<file path="src/rtl/textlcd_pkg.sv">
// Shared definitions for the text-LCD read and write sequencers.
// Holds the HD44780 command codes, the read-request op encoding, the
// reader state enum and the default bus/exec timing constants.
package textlcd_pkg;

  localparam logic [7:0] CMD_SET_DDRAM = 8'h80;

  localparam logic OP_RD_BF   = 1'b0;
  localparam logic OP_RD_DATA = 1'b1;

  localparam int unsigned TEXTLCD_SETUP_CYC = 200;
  localparam int unsigned TEXTLCD_PULSE_CYC = 1600;
  localparam int unsigned TEXTLCD_HOLD_CYC  = 100;
  localparam int unsigned TEXTLCD_EXEC_CYC  = 2000;
  localparam int unsigned TEXTLCD_POLL_MAX  = 64;

  typedef enum logic [2:0] {
    StIdle,
    StSetAddr,
    StExecWait,
    StPoll,
    StRdCyc,
    StDone
  } textlcd_state_e;

endpackage

</file>
<file path="src/rtl/textlcd_bus_cycle.sv">
// One LCD bus cycle timer: SETUP_CYC clocks of setup, PULSE_CYC clocks of EN
// high, HOLD_CYC clocks of hold. A start pulse (allowed on the done clock for
// back-to-back cycles) restarts the phase counter at 0.
// Ports:
//   clk_i, rst_ni  clock, async active-low reset
//   start_i        begin a cycle on this edge (phase 0 follows)
//   lcd_en_o       registered EN strobe
//   sample_o       high on the last EN-high clock (capture DB here)
//   done_o         high on the last phase of the cycle
module textlcd_bus_cycle #(
  parameter int unsigned SETUP_CYC = 200,
  parameter int unsigned PULSE_CYC = 1600,
  parameter int unsigned HOLD_CYC  = 100
) (
  input  logic clk_i,
  input  logic rst_ni,
  input  logic start_i,
  output logic lcd_en_o,
  output logic sample_o,
  output logic done_o
);

  localparam int unsigned CycT = SETUP_CYC + PULSE_CYC + HOLD_CYC;
  localparam int unsigned PhW  = $clog2(CycT);

  logic [PhW-1:0] phase_q, phase_d;
  logic           active_q, active_d;
  logic           en_q, en_d;

  always_comb begin
    phase_d  = phase_q;
    active_d = active_q;
    if (start_i) begin
      phase_d  = '0;
      active_d = 1'b1;
    end else if (active_q) begin
      if (phase_q == PhW'(CycT - 1)) begin
        phase_d  = '0;
        active_d = 1'b0;
      end else begin
        phase_d = phase_q + 1'b1;
      end
    end
    // EN is decoded from the next phase so the pin itself comes from a flop.
    en_d = active_d && (phase_d >= PhW'(SETUP_CYC)) &&
           (phase_d <= PhW'(SETUP_CYC + PULSE_CYC - 1));
  end

  always_ff @(posedge clk_i or negedge rst_ni) begin
    if (!rst_ni) begin
      phase_q  <= '0;
      active_q <= 1'b0;
      en_q     <= 1'b0;
    end else begin
      phase_q  <= phase_d;
      active_q <= active_d;
      en_q     <= en_d;
    end
  end

  assign lcd_en_o = en_q;
  assign sample_o = active_q && (phase_q == PhW'(SETUP_CYC + PULSE_CYC - 1));
  assign done_o   = active_q && (phase_q == PhW'(CycT - 1));

endmodule

</file>
<file path="src/rtl/textlcd_reader.sv">
// HD44780-style character-LCD read controller. Accepts one read request at a
// time: op 0 reads BF/AC (RS=0), op 1 sets the DDRAM address with a write
// cycle, waits, then reads the DDRAM byte (RS=1). Result arrives as a
// one-clock rd_valid_o pulse with rd_data_o held until the next pulse.
// Build option: define TEXTLCD_READER_BUSY_POLL_EN to replace the fixed
// post-address wait with busy-flag polling (bounded by POLL_MAX, err_o on
// timeout with rd_data_o = 0xFF). Without it err_o is tied low.
// Ports:
//   clk_i, rst_ni                   clock, async active-low reset
//   req_i, req_op_i, req_addr_i     request strobe (sampled when ready_o), op, address
//   ready_o                         high only in idle
//   rd_valid_o, rd_data_o, err_o    result pulse, byte, error qualifier
//   lcd_rs_o, lcd_rw_o, lcd_en_o    LCD control pins
//   lcd_data_out_o, lcd_data_oe_o   pad drive data and enable (write cycles only)
//   lcd_data_in_i                   pad input
module textlcd_reader
  import textlcd_pkg::*;
#(
  parameter int unsigned SETUP_CYC = TEXTLCD_SETUP_CYC,
  parameter int unsigned PULSE_CYC = TEXTLCD_PULSE_CYC,
  parameter int unsigned HOLD_CYC  = TEXTLCD_HOLD_CYC,
  parameter int unsigned EXEC_CYC  = TEXTLCD_EXEC_CYC,
  parameter int unsigned POLL_MAX  = TEXTLCD_POLL_MAX
) (
  input  logic       clk_i,
  input  logic       rst_ni,
  input  logic       req_i,
  input  logic       req_op_i,
  input  logic [6:0] req_addr_i,
  output logic       ready_o,
  output logic       rd_valid_o,
  output logic [7:0] rd_data_o,
  output logic       err_o,
  output logic       lcd_rs_o,
  output logic       lcd_rw_o,
  output logic       lcd_en_o,
  output logic [7:0] lcd_data_out_o,
  output logic       lcd_data_oe_o,
  input  logic [7:0] lcd_data_in_i
);

  // Zero-length timing phases are not supported.
  if (SETUP_CYC == 0 || PULSE_CYC == 0 || HOLD_CYC == 0 || EXEC_CYC == 0 ||
      POLL_MAX == 0) begin : g_bad_timing_param
  end

  textlcd_state_e state_q;
  logic           op_q;
  logic [7:0]     samp_q;
  logic           rs_q, rw_q, oe_q;
  logic [7:0]     dout_q;
  logic           rd_valid_q;
  logic [7:0]     rd_data_q;
  logic           bus_start, bus_sample, bus_done;

`ifdef TEXTLCD_READER_BUSY_POLL_EN
  localparam int unsigned PollW = $clog2(POLL_MAX + 1);
  logic [PollW-1:0] poll_cnt_q;
  logic             err_q, err_pend_q;
  logic             poll_give_up;
  assign poll_give_up = samp_q[7] && (poll_cnt_q == PollW'(POLL_MAX));
`else
  localparam int unsigned ExecW = $clog2(EXEC_CYC + 1);
  logic [ExecW-1:0] exec_cnt_q;
  logic             exec_done;
  assign exec_done = (state_q == StExecWait) && (exec_cnt_q == ExecW'(EXEC_CYC - 1));
`endif

  textlcd_bus_cycle #(
    .SETUP_CYC (SETUP_CYC),
    .PULSE_CYC (PULSE_CYC),
    .HOLD_CYC  (HOLD_CYC)
  ) u_bus (
    .clk_i    (clk_i),
    .rst_ni   (rst_ni),
    .start_i  (bus_start),
    .lcd_en_o (lcd_en_o),
    .sample_o (bus_sample),
    .done_o   (bus_done)
  );

  // Bus cycles start on exactly the edges where the FSM enters a bus state.
  always_comb begin
    bus_start = 1'b0;
    unique case (state_q)
      StIdle:     bus_start = req_i;
`ifdef TEXTLCD_READER_BUSY_POLL_EN
      StSetAddr:  bus_start = bus_done;
      StPoll:     bus_start = bus_done && !poll_give_up;
`else
      StSetAddr:  bus_start = 1'b0;
      StExecWait: bus_start = exec_done;
`endif
      default:    bus_start = 1'b0;
    endcase
  end

  always_ff @(posedge clk_i or negedge rst_ni) begin
    if (!rst_ni) begin
      state_q    <= StIdle;
      op_q       <= OP_RD_BF;
      samp_q     <= '0;
      rs_q       <= 1'b0;
      rw_q       <= 1'b0;
      oe_q       <= 1'b0;
      dout_q     <= '0;
      rd_valid_q <= 1'b0;
      rd_data_q  <= '0;
`ifdef TEXTLCD_READER_BUSY_POLL_EN
      poll_cnt_q <= '0;
      err_q      <= 1'b0;
      err_pend_q <= 1'b0;
`else
      exec_cnt_q <= '0;
`endif
    end else begin
      rd_valid_q <= 1'b0;
`ifdef TEXTLCD_READER_BUSY_POLL_EN
      err_q      <= 1'b0;
`endif
      if (bus_sample) samp_q <= lcd_data_in_i;
      unique case (state_q)
        StIdle: begin
          if (req_i) begin
            op_q <= req_op_i;
            if (req_op_i == OP_RD_BF) begin
              state_q <= StRdCyc;
              rs_q    <= 1'b0;
              rw_q    <= 1'b1;
              oe_q    <= 1'b0;
            end else begin
              state_q <= StSetAddr;
              rs_q    <= 1'b0;
              rw_q    <= 1'b0;
              oe_q    <= 1'b1;
              dout_q  <= CMD_SET_DDRAM | {1'b0, req_addr_i};
            end
          end
        end
        StSetAddr: begin
          if (bus_done) begin
            oe_q   <= 1'b0;
            dout_q <= '0;
`ifdef TEXTLCD_READER_BUSY_POLL_EN
            state_q    <= StPoll;
            rw_q       <= 1'b1;
            poll_cnt_q <= PollW'(1);
`else
            state_q    <= StExecWait;
            exec_cnt_q <= '0;
`endif
          end
        end
`ifdef TEXTLCD_READER_BUSY_POLL_EN
        StPoll: begin
          if (bus_done) begin
            if (!samp_q[7]) begin
              state_q <= StRdCyc;
              rs_q    <= (op_q == OP_RD_DATA);
            end else if (poll_give_up) begin
              state_q    <= StDone;
              rw_q       <= 1'b0;
              err_pend_q <= 1'b1;
            end else begin
              poll_cnt_q <= poll_cnt_q + 1'b1;
            end
          end
        end
`else
        StExecWait: begin
          if (exec_done) begin
            state_q <= StRdCyc;
            rs_q    <= (op_q == OP_RD_DATA);
            rw_q    <= 1'b1;
          end else begin
            exec_cnt_q <= exec_cnt_q + 1'b1;
          end
        end
`endif
        StRdCyc: begin
          if (bus_done) begin
            state_q <= StDone;
            rs_q    <= 1'b0;
            rw_q    <= 1'b0;
          end
        end
        StDone: begin
          rd_valid_q <= 1'b1;
          state_q    <= StIdle;
`ifdef TEXTLCD_READER_BUSY_POLL_EN
          rd_data_q  <= err_pend_q ? 8'hFF : samp_q;
          err_q      <= err_pend_q;
          err_pend_q <= 1'b0;
`else
          rd_data_q  <= samp_q;
`endif
        end
        default: state_q <= StIdle;
      endcase
    end
  end

  assign ready_o        = (state_q == StIdle);
  assign rd_valid_o     = rd_valid_q;
  assign rd_data_o      = rd_data_q;
  assign lcd_rs_o       = rs_q;
  assign lcd_rw_o       = rw_q;
  assign lcd_data_out_o = dout_q;
  assign lcd_data_oe_o  = oe_q;
`ifdef TEXTLCD_READER_BUSY_POLL_EN
  assign err_o = err_q;
`else
  assign err_o = 1'b0;
`endif

endmodule

</file>
<file path="config.mk">
export PLATFORM = ihp-sg13g2
export DESIGN_NAME = textlcd_reader
export DESIGN_NICKNAME = d
export VERILOG_FILES = /design/src/rtl/textlcd_pkg.sv /design/src/rtl/textlcd_bus_cycle.sv /design/src/rtl/textlcd_reader.sv
export SDC_FILE = /design/constraint.sdc
export NUM_CORES = 1
export LEC_CHECK = 0
export BUFFER_PORTS_ARGS = -buffer_cell sg13g2_buf_1
export CAP_MARGIN = 25
export CORE_ASPECT_RATIO = 1.25
export CORE_MARGIN = 30
export CORE_UTILIZATION = 35
export DETAILED_ROUTE_END_ITERATION = 7
export GPL_TIMING_DRIVEN = 0
export PLACE_DENSITY = 0.55
export SYNTH_ARGS = -nofsm -noshare
export SYNTH_HDL_FRONTEND = slang
export SYNTH_SLANG_ARGS = --single-unit
</file>
<file path="constraint.sdc">
create_clock -name clk_i -period 2.3 [get_ports clk_i]
set_clock_uncertainty 0.1 [all_clocks]
set_input_delay 0.23 -clock clk_i [delete_from_list [all_inputs] [get_ports clk_i]]
set_output_delay 0.23 -clock clk_i [all_outputs]
set_load 0.01 [all_outputs]
</file>
==> impl_results.md, run 1 <==
- Crit Reg-Reg Startpoint: u_bus.phase_q[4]$_DFF_PN0_
- Final critical-path setup slack: 0.4477 ns
- Highest ir drop seen on vdd: 1.715 mV
- Top library cells by usage in the layout, fill and taps aside: buf_1 (60), dfrbpq_1 (56), nand2_1 (37)
- YS warnings: 1
- Number of logic stages on the critical path including buffering: 7
- Final Net Count: 344
- Least-Margin Pin Slew: 0.5557 ns
- Average vias per placed instance: 6.257
- Worst setup endpoint: lcd_data_out_o[1]$_DFFE_PN0P_
- Average detailed-routed wire length per instance: 27.76 microns
- Highest fanout seen on the critical path: 8
- Area taken by multi-input logic gates: 0.001894 sq mm
- Number of cells upsized or downsized after cts: 0
- RePlAce Congestion: 0.5152
- CTS Root Cell: buf_4
- Aggregate routed wire length: 8968 microns
- Storage cell area: 0.002743 sq mm
- Power per cell area: 313.0 mW/mm^2
- Max-fanout violation count: 0
- Max-cap violation count: 0
- Period utilisation layout: 0.8053
- Clock Sink Count: 56
- CORE AREA: 0.01339 sq mm
- Total iterations of the first detailed-routing run: 4
- Critical path buffers and inverters: 2
- Post-synthesis area per instance: 18.42 sq um
- Die outline width: 164.6 microns
- Via count of the first global-routing pass: 2092
- Synthesized instance count: 260
- Number of unique standard cell types used by synthesis: 32
- Outcome: complete, no violations
- Clock-pin slew on the worst setup and hold paths: 0.05 ns
- Setup TNS after final layout: 0 ns
- Largest stage delay on the critical path: 0.32 ns
- Ant diodes: 0
- Remaining number of nets flagged by the antenna check after routing: 0
- Height of the die: 190.8 microns
- Reg-to-reg slack, setup: 0.45 ns
- Required time at the endpoint of the critical path: 2.30 ns
- Remaining DRCs: 0
- Max layer used: Metal4
- Number of antenna violations at the first check in global routing: 0
- Num CTS Buffers: 9
- Number of primary I/O pins: 42
- Tmin final: 1.852 ns
- Most frequent standard cell in the layout excluding fill and tap cells: buf_1
- Metal4 routed WL: 70 microns
- Relative slew slack: 0.7784
- Critical Path Sink Type: register
- Top-area cell type share of the netlist area: 0.5727
- Library cell appearing most often on the critical path: o21ai_1
- Filler instances: 846
- Initial standard-cell utilization of the core: 0.3578
- Overall Global Routing Usage: 0.04057
- Setup repair after global routing missed its margin: false
- Sum of routed wire segments on Metal2: 4996 microns
- Critical-path cell list: nor2_2 -> nand4_1 -> nor4_2 -> o21ai_1 -> buf_4 -> buf_1 -> o21ai_1
- Slowest library cell on the worst path: nand4_1
- Pin count of the biggest net entering global routing: 9
- Timing startpoint of the critical path: u_bus.phase_q[4]$_DFF_PN0_
- Net count after synthesis: 279
- Die ar.: 0.03141 sq mm
- Flop and latch count out of synthesis: 56
- # port buffers: 40
- Main area contributors after synthesis: dfrbpq_1 (57%), mux2_1 (6.4%), o21ai_1 (6.1%)
- Kind of start point of the critical path: register
- Detailed-routed wire length on Metal3: 3901 microns
- Register-to-Register Path Depth: 7
- Sequential fraction of the synthesis area: 0.5727
- Crit-path leading delay family: simple AND/OR/NAND/NOR gates
- Global-route wire length before repair: 14150 microns
- Placement Setup Slack: 0.4499 ns
- Number of tap instances: 0
- Initial DRC count: 56
- Summed instance area of the synthesized netlist: 0.004790 sq mm
- Worst endpoint data arrival time: 1.85 ns
- CTS H-Tree Depth: 3
- Number of post-CTS setup repair buffers: 0
- Clock tree from TritonCTS: built
- Routed via count: 2021
- Number of setup violations in the final report: 0
- Area overhead of the layout relative to synthesis: 10.91%
- Placement row count: 34
- Skew-Pair Late Insertion Delay: 0.23 ns
- Largest area contributor in the netlist: dfrbpq_1
- Final global-route overflow total: 0
- Hold Path Origin: req_addr_i[5]
- Critical Setup Path Class: reg -> reg
- Hold-fix buffers at CTS: 0
- Worst min-delay path class: in -> reg
- DP HPWL: 6979 microns
- Number of pins exceeding their max-slew limit in the final report: 0
- Maximum buffer depth of the clock tree: 2
- Maximum operating frequency: 539.9 MHz
- Standby leakage power: 522.7 nW
- Fraction of final layout cells sized beyond drive strength 1: 0.05263
- RR Endpoint: lcd_data_out_o[1]$_DFFE_PN0P_
- Number of endpoints with negative hold slack in the final report: 0
[stage by stage]
step           cell area (sq um)    util  hold slack [ns]  total power, mW  std cells
6_report                    5313  0.3969          0.05568            1.663        323
5_1_grt                     5313  0.3969          0.04471            1.708        323
4_1_cts                     5313  0.3969          0.04560            1.676        323
3_5_place_dp                5182  0.3871           0.1761            1.337        314
3_3_place_gp                5080  0.3795           0.1711            1.336        300
2_1_floorplan               4790       -           0.1690            1.313        260
[registers in the layout (all words and copies together), names as in the netlist]
register and count:
state_q 3, lcd_rs_o 1, rd_data_o 8, lcd_data_oe_o 1, samp_q 8, lcd_rw_o 1, lcd_data_out_o 8, u_bus.active_q 1
op_q 1, u_bus.phase_q 11, exec_cnt_q 11, rd_valid_o 1, u_bus.lcd_en_o 1
[Yosys cell counts]
cell type / n
nand4_1: 4
xor2_1: 7
tielo: 1
buf_2: 1
and3_1: 2
inv_1: 10
and2_1: 5
dfrbpq_1: 56
nor2b_1: 2
buf_1: 6
a22oi_1: 2
buf_8: 1
or3_1: 2
o21ai_1: 32
and4_1: 4
nor3_1: 6
a21oi_1: 9
nor4_1: 4
nand2_1: 37
nand2b_2: 1
a21o_1: 2
buf_4: 1
nor4_2: 2
nor2_2: 2
or4_1: 2
mux2_1: 17
nor2_1: 22
xnor2_1: 4
nand3b_1: 3
nand2b_1: 2
nand3_1: 10
or2_1: 1
[final cells by class]
class,count,area share
tie,1,0.001366
clock buffer,9,0.02459
multi-input combinational,184,0.3566
sequential,56,0.5164
inverter,10,0.01025
buffer,9,0.01708
timing repair buffer,54,0.07377
[worst register-to-register path: stages, from the launching register on]
cell and delay [ns]:
dfrbpq_1 0.26, nor2_2 0.07, nand4_1 0.32, nor4_2 0.29
o21ai_1 0.25, buf_4 0.14, buf_1 0.15, o21ai_1 0.13
[report_power, final]
part / internal, mW / switching (mW)
Clock: 0.145 / 0.200
Combinational: 0.00844 / 0.0187
Sequential: 1.29 / 0
Total: 1.44 / 0.219
[logic make-up (layout without fill, tap and decap cells)]
family,Yosys count,count (layout),synth area share
AOI/OAI and AO/OA,45,45,0.08749
xor gates and xnor gates,11,11,0.03333
buffers and inverters,19,82,0.03030
DFF,56,56,0.5727
muxes,17,17,0.06439
other,1,1,0.001515
and+or+nand+nor,111,111,0.2102
[worst min-delay path by stage]
stage	to	slack, ns	depth (start not counted)
after floorplan	exec_cnt_q[3]$_DFFE_PN0P_	0.17	1
after global placement	lcd_data_out_o[4]$_DFFE_PN0P_	0.17	2
after detailed placement	lcd_data_out_o[5]$_DFFE_PN0P_	0.18	2
after CTS	lcd_data_out_o[5]$_DFFE_PN0P_	0.05	3
after global routing	lcd_data_out_o[2]$_DFFE_PN0P_	0.04	3
final	lcd_data_out_o[5]$_DFFE_PN0P_	0.06	3
[per-layer routing]
metal	GRT usage	up-vias
Metal2	0.1010	927
Metal5	0	-
Metal1	-	1074
Metal4	0	0
Metal3	0.06482	20
(Power assumes the default switching activity.)
==> run 2: changes to the inputs <==
- clock period: 2.3 -> 1.85 ns (I/O delays scaled with it)
==> run 2 against run 1 <==
Against the previous run: first-iteration DRC count rose by 3.6%; flip-flop and latch count did not move; die area did not move; clock-buffer cell count did not move; via count rose by 0.89%; sequential power rose by 24%; core utilization rose by 0.64 points; global-route usage barely moved; final area rose by 1.6%; wire length rose by 0.38%.
==> impl_results.md, run 2 (synthesized netlist as in run 1, its figures left out) <==
- Outcome: complete, no violations
- Placement Setup Slack: -0.00008371 ns
- Height of the die: 190.8 microns
- Utilization of the core after routing: 0.4032
- Least-Margin Pin Slew: 0.5489 ns
- Worst endpoint data arrival time: 1.69 ns
- DP HPWL: 6979 microns
- Fraction of final layout cells sized beyond drive strength 1: 0.06364
- Number of primary I/O pins: 42
- Setup repair after global routing missed its margin: false
- Num CTS Buffers: 9
- Average vias per placed instance: 6.179
- Number of tap instances: 0
- Storage cell area: 0.002743 sq mm
- Overall Global Routing Usage: 0.04050
- Max-fanout violation count: 0
- Initial standard-cell utilization of the core: 0.3578
- CORE AREA: 0.01339 sq mm
- Via count of the first global-routing pass: 2088
- Reg-to-reg slack, setup: 0.15 ns
- Kind of start point of the critical path: register
- Final critical-path setup slack: 0.1550 ns
- Number of endpoints with negative hold slack in the final report: 0
- Remaining DRCs: 0
- Maximum operating frequency: 590.0 MHz
- Total iterations of the first detailed-routing run: 4
- Area overhead of the layout relative to synthesis: 12.69%
- Clock-pin slew on the worst setup and hold paths: 0.05 ns
- RR Endpoint: lcd_data_out_o[1]$_DFFE_PN0P_
- Final global-route overflow total: 0
- Die ar.: 0.03141 sq mm
- Critical Setup Path Class: reg -> reg
- CTS H-Tree Depth: 3
- Critical Path Sink Type: register
- # port buffers: 40
- Remaining number of nets flagged by the antenna check after routing: 0
- Top library cells by usage in the layout, fill and taps aside: buf_1 (64), dfrbpq_1 (56), nand2_1 (37)
- Clock tree from TritonCTS: built
- Highest fanout seen on the critical path: 8
- Non-filler cells in the finished layout: 330
- Filler instances: 839
- Hold-critical path depth: 3
- Worst hold slack across all endpoints: 0.01025 ns
- Initial DRC count: 58
- Number of pins exceeding their max-slew limit in the final report: 0
- Terminating pin of the worst hold path: lcd_data_out_o[5]$_DFFE_PN0P_
- Skew-Pair Late Insertion Delay: 0.23 ns
- Hold Path Origin: req_addr_i[5]
- Clock Sink Count: 56
- Required time at the endpoint of the critical path: 1.85 ns
- Global-route wire length before repair: 14130 microns
- Placement row count: 34
- Slowest library cell on the worst path: nand2b_2
- Standby leakage power: 519.5 nW
- Crit Reg-Reg Startpoint: state_q[2]$_DFFE_PN0P_
- Worst min-delay path class: in -> reg
- Ant diodes: 0
- Average detailed-routed wire length per instance: 27.28 microns
- Pin count of the biggest net entering global routing: 9
- Maximum buffer depth of the clock tree: 2
- Routed via count: 2039
- Die outline width: 164.6 microns
- Dpl cells: 314
- Power per cell area: 383.3 mW/mm^2
- Relative slew slack: 0.7811
- Max-cap violation count: 0
- Tmin final: 1.695 ns
- Critical-path cell list: buf_8 -> buf_1 -> nand2b_2 -> nor4_2 -> o21ai_1 -> buf_2 -> buf_4 -> buf_1 -> o21ai_1
- Register-to-Register Path Depth: 9
- CTS Root Cell: buf_4
- Largest stage delay on the critical path: 0.23 ns
- Most frequent standard cell in the layout excluding fill and tap cells: buf_1
- Area taken by multi-input logic gates: 0.001911 sq mm
- Number of antenna violations at the first check in global routing: 0
- RePlAce Congestion: 0.5152
- Period utilisation layout: 0.9162
- Number of setup violations in the final report: 0
- Largest registers: exec_cnt_q x11, u_bus.phase_q x11
- Aggregate routed wire length: 9002 microns
- Highest ir drop seen on vdd: 2.116 mV
- Final Net Count: 351
## run 2: worst max-delay path by stage
| stage | from | endpoint | slack (ns) |
|---|---|---|---|
| after detailed placement | u_bus.phase_q[4]$_DFF_PN0_ | lcd_data_out_o[6]$_DFFE_PN0P_ | -0.00008 |
| after global placement | rst_ni | exec_cnt_q[8]$_DFFE_PN0P_ | -0.09 |
| after floorplan | u_bus.phase_q[4]$_DFF_PN0_ | samp_q[0]$_DFFE_PN0P_ | 0.48 |
| after global routing | state_q[2]$_DFFE_PN0P_ | lcd_data_out_o[6]$_DFFE_PN0P_ | 0.02 |
| final | state_q[2]$_DFFE_PN0P_ | lcd_data_out_o[1]$_DFFE_PN0P_ | 0.15 |
| after CTS | u_bus.phase_q[4]$_DFF_PN0_ | lcd_data_out_o[1]$_DFFE_PN0P_ | 0.02 |
## run 2: stage by stage
stage	total power [mW]	setup TNS, ns	instance area (sq um)
after floorplan	1.633	0	4790
after global routing	2.125	0	5398
after global placement	1.661	-4.107	5080
final	2.069	0	5398
after detailed placement	1.662	-0.00008371	5182
after CTS	2.084	0	5313
## run 2: repair_timing
item,CTS,global route
gates resized for setup,0,2
setup buffers,0,6
pin swaps,1,1
setup endpoints to repair,1,12
endpoints found under the hold margin,0,1
hold buffers,0,1
## run 2: per-layer routing
layer | vias up | global-route usage | routed length, microns
Metal5 | - | 0 | 0
Metal3 | 14 | 0.06459 | 3925
Metal2 | 933 | 0.1010 | 5001
Metal1 | 1092 | - | -
Metal4 | 0 | 0 | 75
## run 2: critical path, delay by kind of cell (launching register included)
kind,cells,cell delay [ns]
DFF,1,0.21
and+or+nand+nor,2,0.44
buffers and inverters,5,0.56
AOI/OAI and AO/OA,2,0.24
## run 2: report_power, final
group | internal [mW] | switching [mW]
Clock | 0.180 | 0.249
Combinational | 0.0116 | 0.0234
Sequential | 1.60 | 0
## run 2: final cells by class
class	instances	share of cell area
sequential	56	0.5082
multi-input combinational	184	0.3539
timing repair buffer	61	0.08538
clock buffer	9	0.02420
buffer	9	0.01681
inverter	10	0.01008
tie	1	0.001345
